File: config.mk
export PLATFORM = ihp-sg13g2
export DESIGN_NAME = uart_rx
export DESIGN_NICKNAME = d
export VERILOG_FILES = /design/src/rtl/uart_rx.sv
export SDC_FILE = /design/constraint.sdc
export NUM_CORES = 1
export LEC_CHECK = 0
export BUFFER_PORTS_ARGS = -buffer_cell sg13g2_buf_2
export CORE_MARGIN = 20
export CORE_UTILIZATION = 40
export CTS_BUF_LIST = sg13g2_buf_8
export DETAILED_ROUTE_END_ITERATION = 10
export HOLD_SLACK_MARGIN = 0.12
export MAX_ROUTING_LAYER = Metal4
export PLACE_DENSITY_LB_ADDON = 0.2
export SETUP_SLACK_MARGIN = 0.4
export SLEW_MARGIN = 15
export SYNTH_ARGS = -nofsm -noshare
export SYNTH_HDL_FRONTEND = slang
export SYNTH_SLANG_ARGS = --single-unit
File: constraint.sdc
create_clock -name CLK -period 2.6 [get_ports CLK]
set_input_delay 0.13 -clock CLK [delete_from_list [all_inputs] [get_ports CLK]]
set_output_delay 0.13 -clock CLK [all_outputs]
set_load 0.02 [all_outputs]
File: src/rtl/uart_rx.sv
// 8N1 UART receiver: two-flop synchroniser, mid-bit sampling FSM, valid/ready output.
// Define UART_RX_PARITY_EN for 8E1 framing with a PARITY_ERR pulse output.
module uart_rx #(
    parameter int CLK_FREQ = 48_000_000,
    parameter int BAUD     = 115_200
) (
    input  logic       CLK,
    input  logic       RST_N,
    input  logic       UART_RX,
    output logic [7:0] DATA,
    output logic       DATA_VALID,
    input  logic       DATA_READY,
    output logic       FRAMING_ERR,
`ifdef UART_RX_PARITY_EN
    output logic       PARITY_ERR,
`endif
    output logic       OVERRUN
);

    localparam int CYCLES_PER_BIT = CLK_FREQ / BAUD;
    localparam int HALF_BIT       = CYCLES_PER_BIT / 2;
    localparam int CNT_W          = $clog2(CYCLES_PER_BIT) + 1;

    localparam logic [CNT_W-1:0] HALF_LAST = CNT_W'(HALF_BIT - 1);
    localparam logic [CNT_W-1:0] BIT_LAST  = CNT_W'(CYCLES_PER_BIT - 1);

    typedef enum logic [2:0] {
        S_IDLE,
        S_START,
        S_DATA,
        S_PARITY,
        S_STOP,
        S_WAIT_HIGH
    } state_t;

    state_t           r_state;
    logic             r_rx_meta;
    logic             r_rx_s;
    logic [CNT_W-1:0] r_cnt;
    logic [2:0]       r_bit_idx;
    logic [7:0]       r_shift;
    logic [7:0]       r_data;
    logic             r_data_valid;
    logic             r_framing_err;
    logic             r_overrun;
    logic             w_deliver_ok;
`ifdef UART_RX_PARITY_EN
    logic             r_parity_bit;
    logic             r_parity_err;
`endif

    // Both flops reset high so the line reads as idle straight out of reset.
    always_ff @(posedge CLK or negedge RST_N) begin
        if (!RST_N) begin
            r_rx_meta <= 1'b1;
            r_rx_s    <= 1'b1;
        end else begin
            r_rx_meta <= UART_RX;
            r_rx_s    <= r_rx_meta;
        end
    end

    // A new byte may land if the slot is empty or is being consumed this cycle.
    assign w_deliver_ok = !r_data_valid || DATA_READY;

    always_ff @(posedge CLK or negedge RST_N) begin
        if (!RST_N) begin
            r_state       <= S_IDLE;
            r_cnt         <= '0;
            r_bit_idx     <= '0;
            r_shift       <= '0;
            r_data        <= '0;
            r_data_valid  <= 1'b0;
            r_framing_err <= 1'b0;
            r_overrun     <= 1'b0;
`ifdef UART_RX_PARITY_EN
            r_parity_bit  <= 1'b0;
            r_parity_err  <= 1'b0;
`endif
        end else begin
            r_framing_err <= 1'b0;
            r_overrun     <= 1'b0;
`ifdef UART_RX_PARITY_EN
            r_parity_err  <= 1'b0;
`endif
            r_cnt <= r_cnt + 1'b1;
            // NOTE: a later non-blocking assignment in this block wins, so a
            // delivery in S_STOP overrides this consume-side clear.
            if (r_data_valid && DATA_READY) begin
                r_data_valid <= 1'b0;
            end

            case (r_state)
                S_IDLE: begin
                    if (!r_rx_s) begin
                        r_state <= S_START;
                        r_cnt   <= '0;
                    end
                end
                S_START: begin
                    if (r_cnt == HALF_LAST) begin
                        r_cnt <= '0;
                        if (!r_rx_s) begin
                            r_state   <= S_DATA;
                            r_bit_idx <= '0;
                        end else begin
                            r_state <= S_IDLE;
                        end
                    end
                end
                S_DATA: begin
                    if (r_cnt == BIT_LAST) begin
                        r_cnt     <= '0;
                        r_shift   <= {r_rx_s, r_shift[7:1]};
                        r_bit_idx <= r_bit_idx + 3'd1;
                        if (r_bit_idx == 3'd7) begin
`ifdef UART_RX_PARITY_EN
                            r_state <= S_PARITY;
`else
                            r_state <= S_STOP;
`endif
                        end
                    end
                end
`ifdef UART_RX_PARITY_EN
                S_PARITY: begin
                    if (r_cnt == BIT_LAST) begin
                        r_cnt        <= '0;
                        r_parity_bit <= r_rx_s;
                        r_state      <= S_STOP;
                    end
                end
`endif
                S_STOP: begin
                    if (r_cnt == BIT_LAST) begin
                        r_cnt <= '0;
                        if (r_rx_s) begin
                            r_state <= S_IDLE;
                            if (w_deliver_ok) begin
                                r_data       <= r_shift;
                                r_data_valid <= 1'b1;
                            end else begin
                                r_overrun <= 1'b1;
                            end
`ifdef UART_RX_PARITY_EN
                            r_parity_err <= ^{r_shift, r_parity_bit};
`endif
                        end else begin
                            r_framing_err <= 1'b1;
                            r_state       <= S_WAIT_HIGH;
                        end
                    end
                end
                S_WAIT_HIGH: begin
                    // Holds off a break condition until the line returns high.
                    if (r_rx_s) begin
                        r_state <= S_IDLE;
                        r_cnt   <= '0;
                    end
                end
                default: begin
                    r_state <= S_IDLE;
                    r_cnt   <= '0;
                end
            endcase
        end
    end

    assign DATA        = r_data;
    assign DATA_VALID  = r_data_valid;
    assign FRAMING_ERR = r_framing_err;
    assign OVERRUN     = r_overrun;
`ifdef UART_RX_PARITY_EN
    assign PARITY_ERR  = r_parity_err;
`endif

endmodule
After elaboration in Yosys (flattened, before gate mapping)
Index checks and enable logic that the tools add are counted.

cells by class
  add/sub/neg operators = 2
  equality and inequality tests = 14
  mux-type cells = 30
  reduce and logical (&&, ||, !) cells = 10

operators by type and width
  operator                                                           number
  10-bit 2-to-1 mux                                                  4
  10-bit case mux with 4 select lines                                1
  3-bit 2-to-1 mux                                                   10
  3-bit case mux with 5 select lines                                 1
  2-bit inequality test (second input constant)                      7
  1-bit 2-to-1 mux                                                   12
  10-bit by 1-bit adder with 10-bit output (second input constant)   1
  10-bit by 8-bit == test with 1-bit output (second input constant)  1
  10-bit by 9-bit == test with 1-bit output (second input constant)  1
  3-bit == test (second input constant)                              3
  4-bit AND reduction                                                2
  3-bit case mux with 2 select lines                                 1
  6-bit AND reduction                                                1
  3-bit by 1-bit adder with 3-bit output (second input constant)     1
  3-bit by 1-bit == test with 1-bit output (second input constant)   1
  3-bit by 2-bit == test with 1-bit output (second input constant)   1
  3-bit zero test                                                    1
  2-bit 2-to-1 mux                                                   1
  2-bit AND reduction                                                1
  2-bit nonzero test                                                 1
  2-bit OR reduction                                                 1
  1-bit logical AND                                                  1
  1-bit zero test                                                    1
  1-bit logical OR                                                   1

storage, ports and cells
  register bits = 37
  output and inout bits = 11
  word-level logic and storage cells = 66

Depth between registers and ports, before layout
Gate-level depths: netlist of the first run.

  word-level depth = 6
  depth in mapped cells = 6
  mapped depth without buffers = 4

Worst setup path after synthesis of the first run
OpenSTA, ideal clock, no wires.

  path type = register to register
  from = register r_cnt[0]
  to = register r_shift[7]
  library setup time = 122 ps
  data arrival time = 1082 ps
  slack = 1396 ps
  stages on the path, launching flop included = 6
  path through = dfrbpq_1 > nand4_1 > nor4_2 > and2_1 > buf_8 > mux2_1

between the ends
  word-level cells in the longest chain between the ends = 2

ends and longest elaborated chain
  item                                       line  text
  start: declaration                         39    logic [CNT_W-1:0] r_cnt;
  start signal: assignment                   86    r_cnt <= r_cnt + 1'b1;
  10-bit by 9-bit == test with 1-bit output  112   if (r_cnt == BIT_LAST) begin
  2-bit AND reduction (no line)              n/a
  end signal: assignment                     114   r_shift <= {r_rx_s, r_shift[7:1]};
  end: declaration                           41    logic [7:0] r_shift;

Every way passes these cells.
A chain may end at the register's enable or synchronous reset.

Worst setup path in the final report of the first run
  from = register r_cnt[0]
  to = register r_data[4], in the netlist DATA[4]

between the ends
  word-level cells in the longest chain between the ends = 2

ends and longest elaborated chain
  item                                       line  text
  10-bit by 9-bit == test with 1-bit output  135   if (r_cnt == BIT_LAST) begin
  4-bit AND reduction (no line)              n/a
  end signal: assignment                     140   r_data <= r_shift;
  end: declaration                           42    logic [7:0] r_data;

Every way passes these cells.

==> results.ini, run 1 <==
[flow_run]
max_cap_violations = 0

[global_routing]
antenna_found_initial = 0
grt_util_metal2 = 0.103
grt_overflow_total = 0
grt_pass1_wl_um = 7550
first_global_vias = 1276
metal4_usage = 0
grt_use_total = 0.0590
grt_max_degree = 9
grt.busiest_layer = Metal2
use_metal3 = 0.0707

[sta]
rsz0062_at_grt = no
worstMarginPinSlew_ps = 448
fin_setup_tns_ps = 0
period_share = 0.570
period_minus_slack_ps = 1480
finalSetupViolCount = 0
drv_fanout = 0
worst_slack_ps = 1120
slew_viol_final = 0
clock_skew_ps = 2.98
finalHoldViolCount = 0
slew_headroom = 0.822
maxClockFrequency_mhz = 674

[clocking]
cts_sinks = 37
clk_latency_ps = 170
numCtsBuffers = 9
clk_path_buf_depth = 2
htree_levels = 3
clock-root-buffer = buf_8
clk_pin_slew_ps = 30
cts_tree = built

[power_and_ir_drop]
finalPower_mw = 1.38
power.leakage_nw = 257
p_per_area_nw_per_um2 = 388
ir_drop_v = 0.00223

[floorplanning]
start_util = 0.432
taps = 0
ios = 15
die_area_sq_um = 16700
fp-row-count = 22
core_area_sq_um = 7380
die_y_um = 129
die_width_um = 129

[setup_path]
worstPathArrival_ps = 1530
worstRegToRegCells = 4
startpoint = r_cnt[0]
path_max_fanout = 8
endpoint_kind = flip-flop
worstPathRequired_ps = 2650
critPathKind = flip-flop to flip-flop
reg2reg_to = DATA[4]
crit_end = DATA[4]
rrSetupSlack_ps = 1120
crit-reg2reg-launch = r_cnt[0]
crit_path_start_kind = flip-flop

[finish]
seq_area_sq_um = 1810
drive_gt1_frac = 0.130
finalInstanceArea_sq_um = 3570
final_cells = 192
fillerInstances = 428
syn2layout_area_growth_pct = 12.0
nets = 195
multi_input_area_sq_um = 1260
diodes = 0

[route]
drt-initial-drc-count = 42
postRouteAntennaNets = 0
metal2_length_um = 2430
avgRoutedWirePerCell_um = 24.6
firstDrtPassIters = 4
wl_metal3_um = 2190
wl_um = 4720
drc = 0
drt-vias-per-instance = 6.49
vias = 1246
wl_metal4_um = 103

[place]
placed_area_sq_um = 3330
portBuffers = 14
place_hpwl_um = 3470
dp.cells = 179
post-place-ws_ps = 1110
gp_congestion = 0.580

[synthesis]
ys_ff_latch = 37
yosysWarningCount = 1
avgSynthCellArea_sq_um = 19.9
syn_area_sq_um = 3190
seq_area_frac_synth = 0.568
synth_cells = 160
synth_cell_types = 29
synth_fp_nets = 164

[run_status]
status = complete, no violations

[min_path]
min_path_type = input port to async pin

==> synth_stat cells, drive strengths merged <==
cell type,instances,area share
xnor2,3,0.014
or4,1,0.0046
mux2,18,0.10
xor2,6,0.027
a221oi,2,0.0091
or3,2,0.0080
a22oi,3,0.010
a21oi,9,0.026
inv,7,0.012
nand2b,4,0.011
nand2,10,0.023
and2,6,0.017
and4,3,0.014
nor2,11,0.025
a21o,2,0.0080
nand3,5,0.014
dfrbpq,37,0.57
nor2b,3,0.0085
or2,1,0.0028
nand3b,4,0.016
o21ai,7,0.020
nor4,2,0.010
nand4,6,0.020
nor3,1,0.0051
buf,7,0.024
==> kinds of logic (layout without fill, tap and decap cells) <==
kind of cell              count (synthesis)  in the layout  synth area share
and+or+nand+nor                          59             59             0.180
DFF                                      37             37             0.568
AOI/OAI and AO/OA                        23             23            0.0728
muxes                                    18             18             0.102
buffers and inverters                    14             46            0.0358
xor gates and xnor gates                  9              9            0.0410
==> final cells by class <==
type | count | share of cell area
flip-flops and latches | 37 | 0.507
multi-input cells | 109 | 0.353
repair buffers | 27 | 0.0645
clock buffers | 9 | 0.0594
inverters | 7 | 0.0107
clock inverters | 3 | 0.00457
==> worst max-delay path, stage by stage (launching register included) <==
cell,delay [ps]
dfrbpq_1,240
nand4_1,200
nor4_2,250
nand3_1,440
mux2_1,220
==> report_power, final <==
group          switching [mW]  internal (mW)
Clock                   0.149          0.257
Sequential             0.0401          0.840
Combinational          0.0509         0.0474
Total                   0.240           1.14
==> worst min-delay path by stage <==
stage                      endpoint  slack (ps)  depth (start not counted)      start
after floorplan           r_rx_meta         180                          1    UART_RX
after global placement       r_rx_s         190                          0  r_rx_meta
after detailed placement     r_rx_s         190                          0  r_rx_meta
after CTS                    r_rx_s         140                          1      RST_N
after global routing         r_rx_s         130                          1      RST_N
final                        r_rx_s         150                          1      RST_N
==> state kept, by name, indices dropped and copies added, names as in the netlist <==
| signal | count |
|---|---|
| OVERRUN | 1 |
| r_rx_meta | 1 |
| FRAMING_ERR | 1 |
| r_bit_idx | 3 |
| r_shift | 8 |
| r_cnt | 10 |
| DATA_VALID | 1 |
| r_rx_s | 1 |
| r_state | 3 |
| DATA | 8 |
==> repair_timing <==
action	in CTS	in global routing
hold buffers	1	0
endpoints found under the hold margin	1	0
resized for setup	0	0
setup buffers	0	0
==> metal layers <==
| layer | up-vias | share of wire |
|---|---|---|
| Metal1 | 658 | - |
| Metal2 | 564 | 0.51 |
| Metal3 | 24 | 0.46 |
| Metal4 | 0 | 0.022 |
| Metal5 | - | 0 |
==> through the flow <==
step	hold slack (ps)	util
after detailed placement	188	0.451
after global placement	186	0.451
after global routing	134	0.484
after CTS	136	0.484
after floorplan	181	-
final	145	0.484
==> layout by cell type, fill, tap and decap left out, types with 2 or more instances in the layout <==
master / netlist / routed
xor2_1: 6 / 6
and2_1: 6 / 6
buf_1: 4 / 12
nand3b_1: 4 / 4
nand2_1: 10 / 10
nand2b_1: 4 / 4
or3_1: 2 / 2
nand4_1: 6 / 6
a21oi_1: 9 / 9
dfrbpq_1: 37 / 37
nand3_1: 5 / 5
inv_1: 7 / 10
mux2_1: 18 / 18
a21o_1: 2 / 2
a22oi_1: 3 / 3
nor2_1: 11 / 11
xnor2_1: 3 / 3
buf_8: 1 / 9
o21ai_1: 7 / 7
buf_2: 1 / 14
and4_1: 3 / 3
nor2b_1: 3 / 3
a221oi_1: 2 / 2
Power figures use the tool's default switching activity.
==> inputs of run 2 (changes only) <==
Settings changed: ABC_AREA from default to 1.
Clock period 2.6 ns to 1.4 ns, I/O delays scaled along.
==> run 2 against run 1 <==
Power up 110%. Fmax grew 28%. Count of clock-buffer cells in the layout stayed put. Design area increased by 7.3%. Global-route usage is 0.70 points higher. Setup slack got worse by 870 ps. Sequential share of layout area is 3.2 points lower. Largest cell class unchanged. Highest routed layer unchanged.
==> results.ini, run 2 <==
[sta]
hold_ws_ps = 138  ; was 145 ps
fin_setup_tns_ps = 0  ; unchanged
period_share = 0.826  ; was 0.570
worstMarginPinSlew_ps = 238  ; was 448 ps
drv_fanout = 0  ; unchanged
maxClockFrequency_mhz = 865  ; was 674 MHz
slew_headroom = 0.905  ; was 0.822
rsz0062_at_grt = yes  ; was no
slew_viol_final = 0  ; unchanged
finalSetupViolCount = 0  ; unchanged
clock_skew_ps = 4.16  ; was 2.98 ps
period_minus_slack_ps = 1160  ; was 1480 ps
finalHoldViolCount = 0  ; unchanged

[synthesis]
yosysTopAreaCell = dfrbpq_1  ; unchanged
avgSynthCellArea_sq_um = 16.3  ; was 19.9 sq um
synth_cell_types = 20  ; was 29
post-synth-top-count-cell = nand2_1  ; was dfrbpq_1
ys_ff_latch = 37  ; unchanged
syn_area_sq_um = 3020  ; was 3190 sq um
synth_commonest_cells = nand2_1 (39), dfrbpq_1 (37), inv_1 (26)  ; was dfrbpq_1 (37), mux2_1 (18), nor2_1 (11)
yosysWarningCount = 1  ; unchanged
synth_cells = 185  ; was 160
yosys_most_used_dff = dfrbpq_1  ; unchanged
seq_area_frac_synth = 0.601  ; was 0.568
synth_fp_nets = 189  ; was 164
ys_top_cells_by_area = dfrbpq_1 (60%), nand2_1 (9.4%), o21ai_1 (6.0%)  ; was dfrbpq_1 (57%), mux2_1 (10%), xor2_1 (2.7%)
yosysTopAreaCellShare = 0.601  ; was 0.568

[route]
vias = 1406  ; was 1246
firstDrtPassIters = 4  ; unchanged
drt-vias-per-instance = 5.49  ; was 6.49
drc = 0  ; unchanged
avgRoutedWirePerCell_um = 20.2  ; was 24.6 um
wl_um = 5180  ; was 4720 um
postRouteAntennaNets = 0  ; unchanged
drt-initial-drc-count = 64  ; was 42

[global_routing]
grt_overflow_total = 0  ; unchanged
grt_pass1_wl_um = 8370  ; was 7550 um
grt_use_total = 0.0660  ; was 0.0590
antenna_found_initial = 0  ; unchanged
grt_max_degree = 9  ; unchanged
first_global_vias = 1442  ; was 1276

[floorplanning]
fp-row-count = 22  ; unchanged
die_width_um = 127  ; was 129 um
core_area_sq_um = 7190  ; was 7380 sq um
start_util = 0.420  ; was 0.432
ios = 15  ; unchanged
die_y_um = 127  ; was 129 um
die_area_sq_um = 16100  ; was 16700 sq um
taps = 0  ; unchanged

[place]
portBuffers = 14  ; unchanged
gp_congestion = 0.567  ; was 0.580
place_hpwl_um = 3530  ; was 3470 um

[setup_path]
worstPathArrival_ps = 1200  ; was 1530 ps
endpoint_kind = flip-flop  ; unchanged
worstPathRequired_ps = 1450  ; was 2650 ps
critPathKind = flip-flop to flip-flop  ; unchanged
path_max_fanout = 3  ; was 8
crit_path_start_kind = flip-flop  ; unchanged

[min_path]
min_path_type = input port to flip-flop  ; was input port to async pin

[clocking]
clock-root-buffer = buf_8  ; unchanged
numCtsBuffers = 9  ; unchanged
htree_levels = 3  ; unchanged
clk_latency_ps = 170  ; about the same
clk_path_buf_depth = 2  ; unchanged
clk_pin_slew_ps = 30  ; about the same
cts_sinks = 37  ; unchanged
cts_tree = built  ; unchanged

[power_and_ir_drop]
power.leakage_nw = 229  ; was 257 nW
ir_drop_v = 0.00944  ; was 0.00223 V
p_per_area_nw_per_um2 = 758  ; was 388 nW/um^2
finalPower_mw = 2.91  ; was 1.38 mW

[finish]
largest-register = r_cnt  ; unchanged
fillerInstances = 412  ; was 428
final_common_cell = nand2_1  ; was dfrbpq_1
diodes = 0  ; unchanged
nets = 255  ; was 195
drive_gt1_frac = 0.238  ; was 0.130
final_cell_mix = nand2_1 (35), buf_1 (34), dfrbpq_1 (31)  ; was dfrbpq_1 (37), mux2_1 (18), buf_2 (14)
largest_register_ffs = 10  ; unchanged
syn2layout_area_growth_pct = 27.1  ; was 12.0%

[run_status]
status = complete, no violations  ; unchanged

[flow_run]
max_cap_violations = 0  ; unchanged

-- run 2: cell type report --
type | instances | area [sq um] | share of cell area
clock buffer | 9 | 212 | 0.0554
clock inverter | 7 | 38.1 | 0.00994
multi-input combinational | 119 | 1090 | 0.285
sequential | 37 | 1820 | 0.476
timing repair buffer | 58 | 521 | 0.136
inverter | 26 | 147 | 0.0384
-- run 2: logic make-up (layout without fill, tap and decap cells) --
kind of cell,count (synthesis),count (layout),share of synthesized area
buf+inv,29,100,0.0608
compound gates,25,25,0.0764
flops,37,37,0.601
xor+xnor,2,2,0.00963
simple gates,92,92,0.252
-- run 2: path summary, 6_finish.rpt --
path | cells past startpoint | slack, ps | to | startpoint
max | 9 | 240 | r_shift[3] | r_cnt[0]
max reg2reg | 9 | 240 | r_shift[3] | r_cnt[0]
max in group asynchronous | 3 | 780 | r_shift[1] | RST_N
min reg2reg | 0 | 190 | r_rx_s | r_rx_meta
min | 3 | 140 | OVERRUN | DATA_READY
min in group asynchronous | 1 | 150 | r_shift[5] | RST_N
-- run 2: where the power goes --
group	internal (mW)	switching, mW
sequential	1.57	0.0524
clock	0.487	0.304
combinational	0.191	0.306
-- run 2: critical path, stage by stage, from the launching register on --
cell      delay [ps]
dfrbpq_2         180
nand3_1          140
nor3_2           140
buf_1            100
nand3_1           90
buf_2            100
buf_1             70
buf_1             70
buf_1             60
o21ai_1           80
-- run 2: per-stage QoR --
step | utilization | setup WS (ps) | cell area (sq um) | instances
after floorplan | - | 332 | 3040 | 185
after global placement | 0.445 | 204 | 3200 | 207
after detailed placement | 0.445 | 154 | 3200 | 207
after CTS | 0.515 | 242 | 3700 | 248
after global routing | 0.533 | 125 | 3830 | 256
final | 0.533 | 244 | 3830 | 256
-- run 2: routing by layer --
layer	part of all wire	up-vias	wire (um)	GRT usage
Metal5	0	-	0	-
Metal4	0.021	0	109	0
Metal2	0.57	615	2970	0.121
Metal1	-	764	-	-
Metal3	0.40	27	2100	0.0743
-- run 2: timing repair --
| item | in CTS | in global routing |
|---|---|---|
| endpoints found under the hold margin | 1 | 0 |
| resized for setup | 16 | 19 |
| pin swaps | 5 | 14 |
| hold buffers | 1 | 0 |
| endpoints found under the setup margin | 33 | 35 |
| setup buffers | 24 | 8 |
==> inputs of run 3 (changes only) <==
Clock period 1.4 ns to 1.1 ns, I/O delays scaled along.
==> run 3 against run 2 <==
Register-to-register slack worse by 230 ps. Largest power group unchanged. Utilization is 1.6 points higher. Combinational power is 44% higher. Worst hold slack worse by 31 ps. Clock skew is 1.6 ps lower. Critical path depth is 1 lower. First-iteration DRC count is 28% higher. Clock power is 25% higher. Count of clock-buffer cells in the layout stayed put.
==> results.ini, run 3 (same netlist as run 2, synthesis figures left out) <==
[power_and_ir_drop]
internal_power_mw = 2.88  ; was 2.24 mW
combPwrFrac = 0.191  ; was 0.171
ir_drop_v = 0.0114  ; was 0.00944 V
seq_power_share = 0.547  ; was 0.557
power.leakage_nw = 223  ; was 229 nW
p_per_area_nw_per_um2 = 951  ; was 758 nW/um^2
power_switching_uw = 869  ; was 662 uW
p_sw_frac = 0.232  ; was 0.228
clkPwrFrac = 0.262  ; was 0.272

[route]
vias = 1430  ; was 1406
wl_um = 5100  ; was 5180 um
drt-vias-per-instance = 5.44  ; was 5.49
postRouteAntennaNets = 0  ; unchanged
avgRoutedWirePerCell_um = 19.4  ; was 20.2 um
drt-initial-drc-count = 82  ; was 64
drc = 0  ; unchanged
firstDrtPassIters = 4  ; unchanged

[sta]
fin_setup_tns_ps = 0  ; unchanged
maxClockFrequency_mhz = 920  ; was 865 MHz
clock_skew_ps = 2.55  ; was 4.16 ps
hold_ws_ps = 107  ; was 138 ps
drv_fanout = 0  ; unchanged
finalHoldViolCount = 0  ; unchanged
slew_headroom = 0.903  ; was 0.905
rsz0062_at_grt = yes  ; unchanged
worstMarginPinSlew_ps = 243  ; was 238 ps
period_share = 0.988  ; was 0.826
finalSetupViolCount = 0  ; unchanged
period_minus_slack_ps = 1090  ; was 1160 ps
slew_viol_final = 0  ; unchanged

[floorplanning]
fp-row-count = 22  ; unchanged
start_util = 0.420  ; unchanged
core_area_sq_um = 7190  ; unchanged
die_y_um = 127  ; unchanged
die_area_sq_um = 16100  ; unchanged
taps = 0  ; unchanged
ios = 15  ; unchanged
die_width_um = 127  ; unchanged

[global_routing]
grt_overflow_total = 0  ; unchanged
grt_pass1_wl_um = 8060  ; was 8370 um
metal4_usage = 0  ; unchanged
grt_use_total = 0.0629  ; was 0.0660
grt_max_degree = 9  ; unchanged
use_metal3 = 0.0682  ; was 0.0743
antenna_found_initial = 0  ; unchanged
grt_util_metal2 = 0.119  ; was 0.121
grt.busiest_layer = Metal2  ; unchanged
first_global_vias = 1426  ; was 1442

[setup_path]
rrSetupSlack_ps = 10  ; was 240 ps
slowest_stage = dfrbpq_2  ; unchanged
endpoint_kind = flip-flop  ; unchanged
slowest_delay_ps = 180  ; about the same
path_max_fanout = 5  ; was 3
worstPathArrival_ps = 1140  ; was 1200 ps
crit-reg2reg-launch = r_cnt[2]  ; was r_cnt[0]
reg2reg_to = r_state[1]  ; was r_shift[3]
crit_path_start_kind = flip-flop  ; unchanged
crit_path_frequent_cell = nand3_1  ; was buf_1
critPathKind = flip-flop to flip-flop  ; unchanged
worstRegToRegCells = 8  ; was 9
worstPathRequired_ps = 1150  ; was 1450 ps
crit_chain = nand3_1, nor3_2, buf_2, nand3_1, nand2_2, nand3_1, nand2_1, nand2_1  ; was nand3_1, nor3_2, buf_1, nand3_1, buf_2, buf_1, buf_1, buf_1, o21ai_1

[min_path]
min_path_type = input port to flip-flop  ; unchanged
whs_endpoint = OVERRUN  ; unchanged
hold_depth = 3  ; unchanged
hp-start = DATA_READY  ; unchanged

[clocking]
cts_sinks = 37  ; unchanged
hold_buffers = 3  ; was 1
numCtsBuffers = 9  ; unchanged
clk_path_buf_depth = 2  ; unchanged
clk_latency_ps = 170  ; about the same
cts_tree = built  ; unchanged
clock-root-buffer = buf_8  ; unchanged
htree_levels = 3  ; unchanged
clk_pin_slew_ps = 30  ; about the same

[finish]
drive_gt1_frac = 0.274  ; was 0.238
final_cell_mix = buf_1 (34), nand2_1 (33), dfrbpq_1 (32), inv_1 (32), buf_2 (23)  ; was nand2_1 (35), buf_1 (34), dfrbpq_1 (31)
diodes = 0  ; unchanged
nets = 262  ; was 255
syn2layout_area_growth_pct = 30.9  ; was 27.1%
finalInstanceArea_sq_um = 3950  ; was 3830 sq um
largest_register_ffs = 10  ; unchanged
final_common_cell = buf_1  ; was nand2_1
final_cells = 263  ; was 256
largest-register = r_cnt  ; unchanged
fin_util = 0.549  ; was 0.533

[flow_run]
max_cap_violations = 0  ; unchanged

[place]
place_hpwl_um = 3440  ; was 3530 um
dp.cells = 217  ; was 207
gp_congestion = 0.578  ; was 0.567
portBuffers = 14  ; unchanged
placed_area_sq_um = 3330  ; was 3200 sq um

[run_status]
status = complete, no violations  ; unchanged

-- run 3: final cells by class --
cell class	instances	area (sq um)
clock buffer	9	212
fill	403	3240
inverter	26	143
clock inverter	7	38.1
multi-input combinational	119	1140
timing repair buffer	65	595
sequential	37	1820
-- run 3: how the worst max path moves through the flow --
stage	from	end	slack [ps]	cells after the start
floorplan	r_cnt[0]	DATA[6]	30	8
global placement	r_cnt[2]	r_state[1]	10	8
detailed placement	r_cnt[2]	r_state[1]	-40	8
CTS	r_cnt[1]	DATA[1]	-3	8
global route	r_cnt[2]	r_state[1]	-100	8
finish	r_cnt[2]	r_state[1]	10	8
-- run 3: metrics by stage --
step	power, mW	worst slack, ps
2_1_floorplan	2.46	31.9
3_3_place_gp	2.60	12.7
3_5_place_dp	2.61	-36.7
4_1_cts	3.70	-3.30
5_1_grt	3.91	-98.1
6_report	3.75	13.0
-- run 3: worst max-delay path, delay by kind of cell (launching register included) --
| family | cells | cell delay [ps] |
|---|---|---|
| buffers and inverters | 1 | 110 |
| and+or+nand+nor | 7 | 680 |
| DFF | 1 | 180 |
-- run 3: power groups by stage --
stage	Sequential [mW]	Combinational (mW)	Clock, mW
finish	2.05	0.715	0.985
global route	2.06	0.792	1.06
CTS	2.05	0.639	1.01
detailed placement	2.07	0.541	0
global placement	2.07	0.531	0
floorplan	2.06	0.394	0
-- run 3: what timing repair did --
item	in CTS	in global routing
pin swaps	9	15
gates resized for setup	16	11
setup endpoints to repair	35	35
endpoints found under the hold margin	4	1
setup buffers	14	13
-- run 3: metal layers --
metal / vias to the layer above / wire [um]
Metal3: 26 / 2080
Metal4: 0 / 200
Metal2: 633 / 2820
Metal1: 771 / -
Metal5: - / 0
